[config.mk]
export PLATFORM = ihp-sg13g2
export DESIGN_NAME = yuv422_axis_serializer_flat
export DESIGN_NICKNAME = d
export VERILOG_FILES = /design/src/rtl/yuv_stream_pkg.sv /design/src/rtl/yuv422_axis_serializer_if.sv /design/src/rtl/yuv422_axis_serializer.sv /design/src/flat_wrapper.sv
export SDC_FILE = /design/constraint.sdc
export NUM_CORES = 1
export LEC_CHECK = 0
export BUFFER_PORTS_ARGS = -buffer_cell sg13g2_buf_2
export CORE_ASPECT_RATIO = 1.4
export CORE_UTILIZATION = 45
export CTS_CLUSTER_SIZE = 7
export DETAILED_ROUTE_END_ITERATION = 6
export PLACE_DENSITY = 0.79
export SLEW_MARGIN = 20
export SYNTH_ARGS = -nofsm -noshare
export SYNTH_HDL_FRONTEND = slang
export SYNTH_SLANG_ARGS = --single-unit
[constraint.sdc]
create_clock -name clk -period 2.3 [get_ports clk]
set_input_delay 0.115 -clock clk [delete_from_list [all_inputs] [get_ports clk]]
set_output_delay 0.115 -clock clk [all_outputs]
set_load 0.02 [all_outputs]
[src/rtl/yuv_stream_pkg.sv]
// Shared definitions for the YUV422 streaming stages.
//   PIX_W          : width of one luma/chroma component.
//   *_Y_LSB/_C_LSB : bit position of luma and chroma inside a 16-bit beat,
//                    for YUYV (Y in low byte) and UYVY (chroma in low byte).
//   yuv_pair_t     : one 4:2:2 pixel pair with frame/line flags.
//   ser_state_e    : serializer state (empty / showing pixel 0 / pixel 1).
//   pack_beat()    : places a Y and a chroma byte into a beat.
package yuv_stream_pkg;

  localparam int PIX_W  = 8;
  localparam int BEAT_W = 2 * PIX_W;

  localparam int YUYV_Y_LSB = 0;
  localparam int YUYV_C_LSB = PIX_W;
  localparam int UYVY_Y_LSB = PIX_W;
  localparam int UYVY_C_LSB = 0;

  typedef struct packed {
    logic [PIX_W-1:0] y0;
    logic [PIX_W-1:0] u;
    logic [PIX_W-1:0] y1;
    logic [PIX_W-1:0] v;
    logic             sof;
    logic             eol;
  } yuv_pair_t;

  typedef enum logic [1:0] {
    ST_EMPTY = 2'd0,
    ST_PIX0  = 2'd1,
    ST_PIX1  = 2'd2
  } ser_state_e;

  function automatic logic [BEAT_W-1:0] pack_beat(input logic [PIX_W-1:0] y,
                                                  input logic [PIX_W-1:0] c,
                                                  input bit uyvy);
    logic [BEAT_W-1:0] beat;
    beat = '0;
    if (uyvy) begin
      beat[UYVY_Y_LSB +: PIX_W] = y;
      beat[UYVY_C_LSB +: PIX_W] = c;
    end else begin
      beat[YUYV_Y_LSB +: PIX_W] = y;
      beat[YUYV_C_LSB +: PIX_W] = c;
    end
    return beat;
  endfunction

endpackage

[src/rtl/yuv422_axis_serializer_if.sv]
// AXI4-Stream pixel bus carried out of the serializer.
//   tdata  : 16-bit pixel beat
//   tvalid : beat valid (source)
//   tready : sink can take the beat
//   tuser  : start of frame, first pixel only
//   tlast  : end of line, last pixel only
// Handshake: a beat transfers on a rising clk edge where tvalid && tready;
// once tvalid is high, the source holds tdata/tuser/tlast stable and keeps
// tvalid high until that transfer happens.
interface yuv422_axis_serializer_if;
  import yuv_stream_pkg::*;

  logic [BEAT_W-1:0] tdata;
  logic              tvalid;
  logic              tready;
  logic              tuser;
  logic              tlast;

  modport master (output tdata, output tvalid, output tuser, output tlast,
                  input  tready);
  modport slave  (input  tdata, input  tvalid, input  tuser, input  tlast,
                  output tready);
endinterface

[src/rtl/yuv422_axis_serializer.sv]
// Serializes one YUV422 pixel pair per input beat into two 16-bit pixels on
// an AXI4-Stream master (YUYV or UYVY byte order).
// Ports:
//   clk, rst_n        : clock, async active-low reset
//   s_valid / s_ready : input pair handshake (s_ready drives upstream cen)
//   s_y0,s_u,s_y1,s_v : pair components; s_sof / s_eol frame/line flags
//   m_axis            : AXI4-Stream master (tdata/tvalid/tready/tuser/tlast)
//   frame_cnt         : number of accepted s_sof pairs (wraps)
//   sof_err           : sticky, SOF seen while the previous line was open
//   dbg_state         : current serializer state
// Input handshake: a pair transfers on a rising clk edge where
// s_valid && s_ready; s_valid may drop without a transfer at no cost.
module yuv422_axis_serializer
  import yuv_stream_pkg::*;
#(
  parameter int UYVY   = 0,
  parameter int FCNT_W = 16
) (
  input  logic                     clk,
  input  logic                     rst_n,
  input  logic                     s_valid,
  output logic                     s_ready,
  input  logic [PIX_W-1:0]         s_y0,
  input  logic [PIX_W-1:0]         s_u,
  input  logic [PIX_W-1:0]         s_y1,
  input  logic [PIX_W-1:0]         s_v,
  input  logic                     s_sof,
  input  logic                     s_eol,
  yuv422_axis_serializer_if.master m_axis,
  output logic [FCNT_W-1:0]        frame_cnt,
  output logic                     sof_err,
  output ser_state_e               dbg_state
);

  localparam bit SWAP = (UYVY != 0);

  ser_state_e state_q;
  yuv_pair_t  pair_q;
  logic       line_open_q;
  logic       in_fire;
  logic       pair_valid;
  logic       phase;

  logic [PIX_W-1:0] beat_y;
  logic [PIX_W-1:0] beat_c;
  logic             beat_user;
  logic             beat_last;

  assign pair_valid = (state_q != ST_EMPTY);
  assign phase      = (state_q == ST_PIX1);

  // Ready looks at tready combinationally so a new pair can load in the same
  // cycle pixel 1 leaves: 1 pixel/clk with no bubbles.
  assign s_ready = !pair_valid || (phase && m_axis.tready);
  assign in_fire = s_valid && s_ready;

  always_comb begin
    beat_y    = pair_q.y0;
    beat_c    = pair_q.u;
    beat_user = pair_q.sof;
    beat_last = 1'b0;
    if (phase) begin
      beat_y    = pair_q.y1;
      beat_c    = pair_q.v;
      beat_user = 1'b0;
      beat_last = pair_q.eol;
    end
  end

  // Outputs come only from registered state; gated to zero when empty.
  assign m_axis.tvalid = pair_valid;
  assign m_axis.tdata  = pair_valid ? pack_beat(beat_y, beat_c, SWAP) : '0;
  assign m_axis.tuser  = pair_valid && beat_user;
  assign m_axis.tlast  = pair_valid && beat_last;
  assign dbg_state     = state_q;

  // Pair register and phase FSM.
  always_ff @(posedge clk or negedge rst_n) begin
    if (!rst_n) begin
      state_q <= ST_EMPTY;
      pair_q  <= '0;
    end else begin
      if (in_fire) begin
        pair_q <= '{y0: s_y0, u: s_u, y1: s_y1, v: s_v, sof: s_sof, eol: s_eol};
      end
      case (state_q)
        ST_EMPTY: if (in_fire)       state_q <= ST_PIX0;
        ST_PIX0:  if (m_axis.tready) state_q <= ST_PIX1;
        ST_PIX1:  if (m_axis.tready) state_q <= in_fire ? ST_PIX0 : ST_EMPTY;
        default:                     state_q <= ST_EMPTY;
      endcase
    end
  end

  // Frame counter and line-structure checking. line_open is high exactly
  // when the last accepted pair had eol=0, so it alone flags a missing EOL.
  always_ff @(posedge clk or negedge rst_n) begin
    if (!rst_n) begin
      frame_cnt   <= '0;
      sof_err     <= 1'b0;
      line_open_q <= 1'b0;
    end else if (in_fire) begin
      line_open_q <= !s_eol;
      if (s_sof) begin
        frame_cnt <= frame_cnt + 1'b1;
        if (line_open_q) sof_err <= 1'b1;
      end
    end
  end

endmodule
[src/flat_wrapper.sv]
// flat-port wrapper written by rule: the top's interface ports become plain ports
module yuv422_axis_serializer_flat import yuv_stream_pkg::*;
#(
  parameter int UYVY   = 0,
  parameter int FCNT_W = 16
)
  (clk, rst_n, s_valid, s_ready, s_y0, s_u, s_y1, s_v, s_sof, s_eol, frame_cnt, sof_err, dbg_state, m_axis_tdata, m_axis_tvalid, m_axis_tuser, m_axis_tlast, m_axis_tready);
  yuv422_axis_serializer_if m_axis_i ();
  input  logic clk;
  input  logic rst_n;
  input  logic s_valid;
  output logic s_ready;
  input  logic [PIX_W-1:0] s_y0;
  input  logic [PIX_W-1:0] s_u;
  input  logic [PIX_W-1:0] s_y1;
  input  logic [PIX_W-1:0] s_v;
  input  logic s_sof;
  input  logic s_eol;
  output logic [FCNT_W-1:0] frame_cnt;
  output logic sof_err;
  output ser_state_e dbg_state;
  output wire logic [$bits(m_axis_i.tdata)-1:0] m_axis_tdata;
  output wire logic [$bits(m_axis_i.tvalid)-1:0] m_axis_tvalid;
  output wire logic [$bits(m_axis_i.tuser)-1:0] m_axis_tuser;
  output wire logic [$bits(m_axis_i.tlast)-1:0] m_axis_tlast;
  input wire logic [$bits(m_axis_i.tready)-1:0] m_axis_tready;
  assign m_axis_tdata = m_axis_i.tdata;
  assign m_axis_tvalid = m_axis_i.tvalid;
  assign m_axis_tuser = m_axis_i.tuser;
  assign m_axis_tlast = m_axis_i.tlast;
  assign m_axis_i.tready = m_axis_tready;
  yuv422_axis_serializer #(.UYVY(UYVY), .FCNT_W(FCNT_W)) u_core (.clk(clk), .rst_n(rst_n), .s_valid(s_valid), .s_ready(s_ready), .s_y0(s_y0), .s_u(s_u), .s_y1(s_y1), .s_v(s_v), .s_sof(s_sof), .s_eol(s_eol), .m_axis(m_axis_i), .frame_cnt(frame_cnt), .sof_err(sof_err), .dbg_state(dbg_state));
endmodule
==> results of run 1 <==
-- worst paths after layout --
path	startpoint	to	slack [ps]	depth (start not counted)
setup reg to reg	u_core.dbg_state[0]	u_core.pair_q[25]	1010	5
setup / recovery	u_core.dbg_state[0]	u_core.pair_q[25]	1010	5
max in group asynchronous	rst_n	u_core.pair_q[28]	1650	3
hold / removal	s_eol	u_core.line_open_q	30	2
min in group asynchronous	rst_n	u_core.frame_cnt[4]	140	1
hold reg to reg	u_core.sof_err	u_core.sof_err	290	1
-- per-stage QoR --
stage                     hold WS [ps]  std cells  instance area, sq um  worst slack [ps]
after floorplan                    187        184                  4210              1190
after global placement             269        273                  5000              1080
after detailed placement           275        273                  5000               996
after CTS                         20.1        284                  5140              1000
after global routing              15.9        284                  5140               897
final                             28.9        284                  5140              1010
-- layout make-up --
class | count | area, sq um | area share (%)
Sequential cell | 54 | 2650 | 51.5
Inverter | 18 | 98.0 | 1.91
Clock inverter | 2 | 10.9 | 0.212
Clock buffer | 9 | 131 | 2.54
Timing Repair Buffer | 96 | 846 | 16.5
Multi-Input combinational cell | 105 | 1410 | 27.4
-- registers in the layout, summed over array words and instances (netlist names) --
name and flops:
u_core.dbg_state 2, u_core.frame_cnt 16, u_core.line_open_q 1, u_core.pair_q 34
u_core.sof_err 1
-- where the power goes --
group	total (mW)	switching [mW]	internal, mW
clock network	0.335	0.188	0.147
logic	0.689	0.339	0.349
registers	1.78	0.118	1.66
-- layer usage --
metal / routed length [um] / global-route usage (%) / share of wire, % / vias up
Metal4: 78 / 0 / 0.99 / 0
Metal2: 4510 / 18.0 / 57 / 693
Metal5: 0 / 0 / 0 / -
Metal3: 3260 / 9.22 / 42 / 10
Metal1: - / - / - / 877
-- cell families (layout without fill, tap and decap cells) --
| family | Yosys count | count (layout) | share of synthesized area (%) |
|---|---|---|---|
| multiplexers | 35 | 35 | 15.1 |
| AO/OA/AOI/OAI | 19 | 19 | 4.86 |
| XOR/XNOR | 16 | 16 | 5.52 |
| buffers and inverters | 25 | 125 | 3.71 |
| AND/OR/NAND/NOR | 35 | 35 | 7.98 |
| flip-flops | 54 | 54 | 62.9 |
-- layout by cell type (no fill, tap or decap) --
cell      synthesis  final
a21o_1            1      1
a21oi_1           2      2
a22oi_1          16     16
and2_1            5      5
and4_1            1      1
buf_1             3     17
buf_2             4     78
buf_4             0     10
dfrbpq_1         54     54
inv_1            18     20
mux2_1           35     35
nand2_1           7      7
nand2b_1          1      1
nand2b_2          1      1
nand3_1           3      3
nand4_1           4      4
nor2_1            5      5
nor2b_1           2      2
nor2b_2           1      1
nor3_1            2      2
nor4_2            1      1
or2_1             1      1
or4_1             1      1
xnor2_1          11     11
xor2_1            5      5
==> reports/results.ini, run 1 <==
[logic_synthesis]
synth.area.top_cells=dfrbpq_1 63%, mux2_1 15%, a22oi_1 4.1%, xnor2_1 3.8%, inv_1 2.3%
syn_nets=222
synth.most_common_cell=dfrbpq_1
synth_top_cell_by_area=dfrbpq_1
synth.top_cell.area_share_pct=62.9
ys_ff_latch=54
syn_inst=184
synth_common_cells=54 x dfrbpq_1, 35 x mux2_1, 18 x inv_1
ys.flop_type=dfrbpq_1
ys.warnings.count=1
syn_avg_cell_area_sq_um=22.9
yosysUniqueCellTypes=24
yosysSeqAreaShare_pct=62.9
synth_area_sq_um=4210

[floorplan]
ioPinCount=77
start_util_pct=47.3
die_h_um=149
dieArea_sq_um=17400
core_sq_um=8890
num_rows=29
die_x_um=117
taps=0

[sta]
setup_tns_ps=0
clock_skew_ps=3.99
relSlewSlack_pct=87.2
fin_crit_ps=1290
drv_fanout=0
report.final.slew_viol_count=0
hold_violations=0
tightest_slew_ps=321
fin_crit_sh_pct=56.2
finalSetupViolCount=0
fmax_mhz=774
rsz0062_at_grt=false

[critical_path]
cp_max_fo=8
end_kind=register
arrival_ps=1410
path_buf_inv=2
slowest_stage=nor2_1
critPathMaxStageDelay_ps=280
critPathKind=register to register
crit_family=simple AND/OR/NAND/NOR gates
required_ps=2420
startpoint_type=register
crit_chain=nand2b_2, nor2_1, buf_4, buf_2, mux2_1

[drt]
dr.first_iter.drc_count=103
drtAntennaViolNets=0
vias=1580
wl_um=7850
wire_per_inst_um=27.6
drc=0
firstDrtPassIters=4
drt-vias-per-instance=5.56

[clock_tree]
cts_buffers=9
numClockSinks=54
ctsResizeCount=0
cts_tree=built
clk_pin_slew_ps=50
clockRootBuffer=buf_4
cts_setup_buffers=0
clk_latency_ps=230
htreeDepth=3
cts_max_path_buffers=2
holdBufCountCts=0

[power_and_ir_drop]
power.density_nw_per_um2=546
power_mw=2.80
vdd_drop_max_mv=4.29
p_leak_nw=268

[finish]
syn2layout_area_growth_pct=22.1
antenna_cells=0
fin_util_pct=57.8
drive_above_1_share_pct=32.0
nFillCells=459
nets=322

[global_routing]
first_global_vias=1784
gr-total-overflow=0
grt_pass1_wl_um=12100
grt_max_degree=9
grt.total_usage_pct=6.49
antenna_found_initial=0

[hold_path]
hold_class=input pin to register

[placed_design]
portBuffers=76
gp_congestion=0.526
dpl.hpwl_um=6340

[flow_run]
max-cap-violations=0

[status]
status=finished, final reports clean

No activity file was read; power rests on OpenSTA's default activity.
==> run 2: changes to the inputs <==
- PLACE_DENSITY: 0.79 -> 0.82
- clock period: 2.3 -> 1.17 ns (I/O delays scaled with it)
==> reports/results.ini, run 2 (synthesis gave the netlist of run 1 again) <==
[status]
status=finished, final reports clean

[floorplan]
start_util_pct=47.3
core_sq_um=8890
num_rows=29
die_h_um=149
ioPinCount=77
die_x_um=117
taps=0
dieArea_sq_um=17400

[drt]
vias=1625
dr.first_iter.drc_count=100
drc=0
drtAntennaViolNets=0
firstDrtPassIters=4
wire_per_inst_um=27.6
wl_um=8280
drt-vias-per-instance=5.42

[sta]
relSlewSlack_pct=90.6
drv_fanout=0
finalSetupViolCount=0
fmax_mhz=918
hold_violations=0
setup_ws_ps=80.5
clock_skew_ps=1.88
report.final.slew_viol_count=0
fin_crit_ps=1090
fin_crit_sh_pct=93.1
tightest_slew_ps=235
rsz0062_at_grt=true

[global_routing]
grt_max_degree=9
grt_pass1_wl_um=12400
gr-total-overflow=0
grt.total_usage_pct=6.64
first_global_vias=1771
antenna_found_initial=0

[critical_path]
required_ps=1280
end_kind=register
ff2ff_setup_slack_ps=80
cp_max_fo=8
arrival_ps=1200
critPathKind=register to register
startpoint_type=register

[finish]
layout_commonest_cell=buf_2
regMostFlops=u_core.pair_q
syn2layout_area_growth_pct=28.3
layoutNonFillerInstCount=300
antenna_cells=0
layout_common_cells=84 x buf_2, 54 x dfrbpq_1, 35 x mux2_1
nets=338
largest_register_ffs=34
nFillCells=447
drive_above_1_share_pct=33.3

[power_and_ir_drop]
p_leak_nw=255
power.density_nw_per_um2=1030
vdd_drop_max_mv=7.50

[placed_design]
dp_cells=277
gp_congestion=0.519
dpl.hpwl_um=6410
dp_slack_ps=41.4
portBuffers=76

[clock_tree]
numClockSinks=54
cts_max_path_buffers=2
cts_buffers=9
cts_tree=built
cts_setup_buffers=0
clk_latency_ps=230
clockRootBuffer=buf_4
clk_pin_slew_ps=50
htreeDepth=3

[flow_run]
max-cap-violations=0

[hold_path]
hold_class=input pin to register

==> run 2: power by group <==
part	total, mW	internal [mW]	switching, mW
Combinational	1.44	0.748	0.692
Sequential	3.50	3.27	0.229
Clock	0.645	0.288	0.357
==> run 2: cell type report <==
cell class / instances / area (sq um) / share of cell area (%)
clock buffer: 9 / 131 / 2.42
clock inverter: 2 / 10.9 / 0.202
inverter: 18 / 98.0 / 1.81
multi-input combinational: 105 / 1410 / 26.1
sequential: 54 / 2650 / 49.0
timing repair buffer: 112 / 1100 / 20.5
==> run 2: what timing repair did <==
| item | in CTS | in global routing |
|---|---|---|
| endpoints found under the hold margin | 1 | 11 |
| resized for setup | 4 | 4 |
| hold buffers | 1 | 11 |
| setup endpoints to repair | 13 | 21 |
==> run 2: critical path, cell delays in order (launching register included) <==
cell and delay [ps]:
dfrbpq_1 200, nand2b_2 150, nor2_1 110, buf_2 180
buf_2 150, mux2_1 180
==> run 2: worst paths after layout <==
kind,end,startpoint,cells past startpoint
max,u_core.pair_q[29],u_core.dbg_state[0],5
max reg2reg,u_core.pair_q[29],u_core.dbg_state[0],5
min in group asynchronous,u_core.pair_q[32],rst_n,2
min,u_core.pair_q[27],s_y0[1],2
min reg2reg,u_core.frame_cnt[15],u_core.frame_cnt[15],1
max in group asynchronous,u_core.dbg_state[1],rst_n,2
==> run 2: metal layers <==
metal	wire length [um]	track usage, %	part of all wire, %
Metal2	4830	18.2	58
Metal3	3340	9.58	40
Metal5	0	0	0
Metal4	112	0	1.4
==> run 2: per-stage QoR <==
step | area, sq um | TNS (ps) | util (%) | power (mW) | hold slack, ps
2_1_floorplan | 4210 | 0 | - | 4.35 | 131
3_3_place_gp | 5040 | 0 | 56.7 | 4.89 | 205
3_5_place_dp | 5040 | 0 | 56.7 | 4.94 | 207
4_1_cts | 5210 | 0 | 58.6 | 5.60 | 4.54
5_1_grt | 5400 | -3.33 | 60.7 | 5.84 | -0.159
6_report | 5400 | 0 | 60.7 | 5.58 | 20.1
==> run 3: changes to the inputs <==
--- a/constraint.sdc
+++ b/constraint.sdc
@@ -3,2 +3,2 @@
 set_output_delay 0.0585 -clock clk [all_outputs]
-set_load 0.02 [all_outputs]
+set_load 0.01 [all_outputs]
==> reports/results.ini, run 3 (synthesis gave the netlist of run 1 again) <==
[clock_tree]
cts_buffers=9
numClockSinks=54
cts_tree=built
clockRootBuffer=buf_4
clk_latency_ps=230
cts_max_path_buffers=2
htreeDepth=3
cts_setup_buffers=0
clk_pin_slew_ps=50

[drt]
metal2_length_um=4800
vias=1649
drc=0
drt-vias-per-instance=5.50
wl_metal4_um=144
wl_metal3_um=3390
firstDrtPassIters=4
routed.top_layer=Metal4
dr.first_iter.drc_count=105
wire_per_inst_um=27.8
wl_um=8340
drtAntennaViolNets=0

[critical_path]
critPathMaxStageDelay_ps=200
end_kind=register
arrival_ps=1200
critPathKind=register to register
crit_start=u_core.dbg_state[0]
required_ps=1280
crit_top_cell=buf_2
cp_max_fo=8
slowest_stage=dfrbpq_1
crit_chain=nand2b_2, nor2_1, buf_2, buf_2, mux2_1
startpoint_type=register
rr_startpoint=u_core.dbg_state[0]

[finish]
drive_above_1_share_pct=33.3
regArea_sq_um=2650
layout_commonest_cell=buf_2
multi_input_comb_area_sq_um=1410
regMostFlops=u_core.pair_q
design_area_sq_um=5410
antenna_cells=0
largest_register_ffs=34
layout_common_cells=83 x buf_2, 54 x dfrbpq_1, 35 x mux2_1
nFillCells=447
nets=338
fin_util_pct=60.8
syn2layout_area_growth_pct=28.4

[placed_design]
dpl.hpwl_um=6410
placedInstanceArea_sq_um=5040
gp_congestion=0.519
portBuffers=76
dp_slack_ps=41.4

[hold_path]
hold_start=s_y1[6]
hold_class=input pin to register

[sta]
relSlewSlack_pct=90.4
clock_skew_ps=2.47
rsz0062_at_grt=true
setup_ws_ps=81.2
tightest_slew_ps=240
fin_crit_sh_pct=93.1
setup_tns_ps=0
whs_ps=19.4
hold_violations=0
report.final.slew_viol_count=0
finalSetupViolCount=0
drv_fanout=0
fmax_mhz=918
fin_crit_ps=1090

[floorplan]
start_util_pct=47.3
die_h_um=149
num_rows=29
taps=0
dieArea_sq_um=17400
ioPinCount=77
die_x_um=117
core_sq_um=8890

[power_and_ir_drop]
p_comb_share_pct=23.9
p_int_mw=4.30
pwr-share-clk_pct=11.9
vdd_drop_max_mv=7.17
power.density_nw_per_um2=1010
seq_power_share_pct=64.2
switching_share_pct=21.0
power_switching_mw=1.14
p_leak_nw=255

[global_routing]
antenna_found_initial=0
grt.total_usage_pct=6.64
grt_pass1_wl_um=12400
gr-total-overflow=0
grt_max_degree=9
first_global_vias=1771

[flow_run]
max-cap-violations=0

[status]
status=finished, final reports clean

## run 3: changes by cell type in the layout (fill, tap and decap cells not counted)
cell   previous run  this run
buf_2            84        83
buf_4            11        12
## run 3: metal layers
| metal | vias to the layer above | global-route usage (%) |
|---|---|---|
| Metal1 | 905 | - |
| Metal2 | 720 | 18.2 |
| Metal3 | 24 | 9.58 |
| Metal4 | 0 | 0 |
| Metal5 | - | 0 |
## run 3: stage by stage
stage	power (mW)	cells
after CTS	5.45	289
final	5.45	300
after floorplan	4.21	184
after detailed placement	4.80	277
after global routing	5.71	300
after global placement	4.75	277
## run 3: layout make-up
class | count | share of cell area [%]
Clock buffer | 9 | 2.42
Clock inverter | 2 | 0.201
Inverter | 18 | 1.81
Multi-Input combinational cell | 105 | 26.1
Sequential cell | 54 | 48.9
Timing Repair Buffer | 112 | 20.5
## run 3: timing repair
action	CTS	global route
endpoints found under the hold margin	1	11
endpoints found under the setup margin	1	21
resized for setup	1	8
hold buffers	1	11
## run 3: worst paths after layout
path                                   endpoint  slack [ps]  cells past startpoint
hold reg to reg            u_core.frame_cnt[15]         290                      1
max in group asynchronous  u_core.frame_cnt[14]         780                      2
setup reg to reg              u_core.pair_q[29]          80                      5
min in group asynchronous     u_core.pair_q[32]         240                      2
setup / recovery              u_core.pair_q[29]          80                      5
hold / removal                u_core.pair_q[16]          20                      2
## run 3: critical path, delay by kind of cell, from the launching register on
| kind | cells | cell delay, ps |
|---|---|---|
| AND/OR/NAND/NOR | 2 | 260 |
| flip-flops | 1 | 200 |
| multiplexers | 1 | 180 |
| buffers and inverters | 2 | 330 |
## run 3: power groups by stage
stage	clock, mW	sequential, mW	combinational [mW]
final	0.646	3.50	1.30
after global routing	0.732	3.55	1.43
after CTS	0.668	3.50	1.28
after detailed placement	0	3.54	1.27
after global placement	0	3.50	1.25
after floorplan	0	3.49	0.720
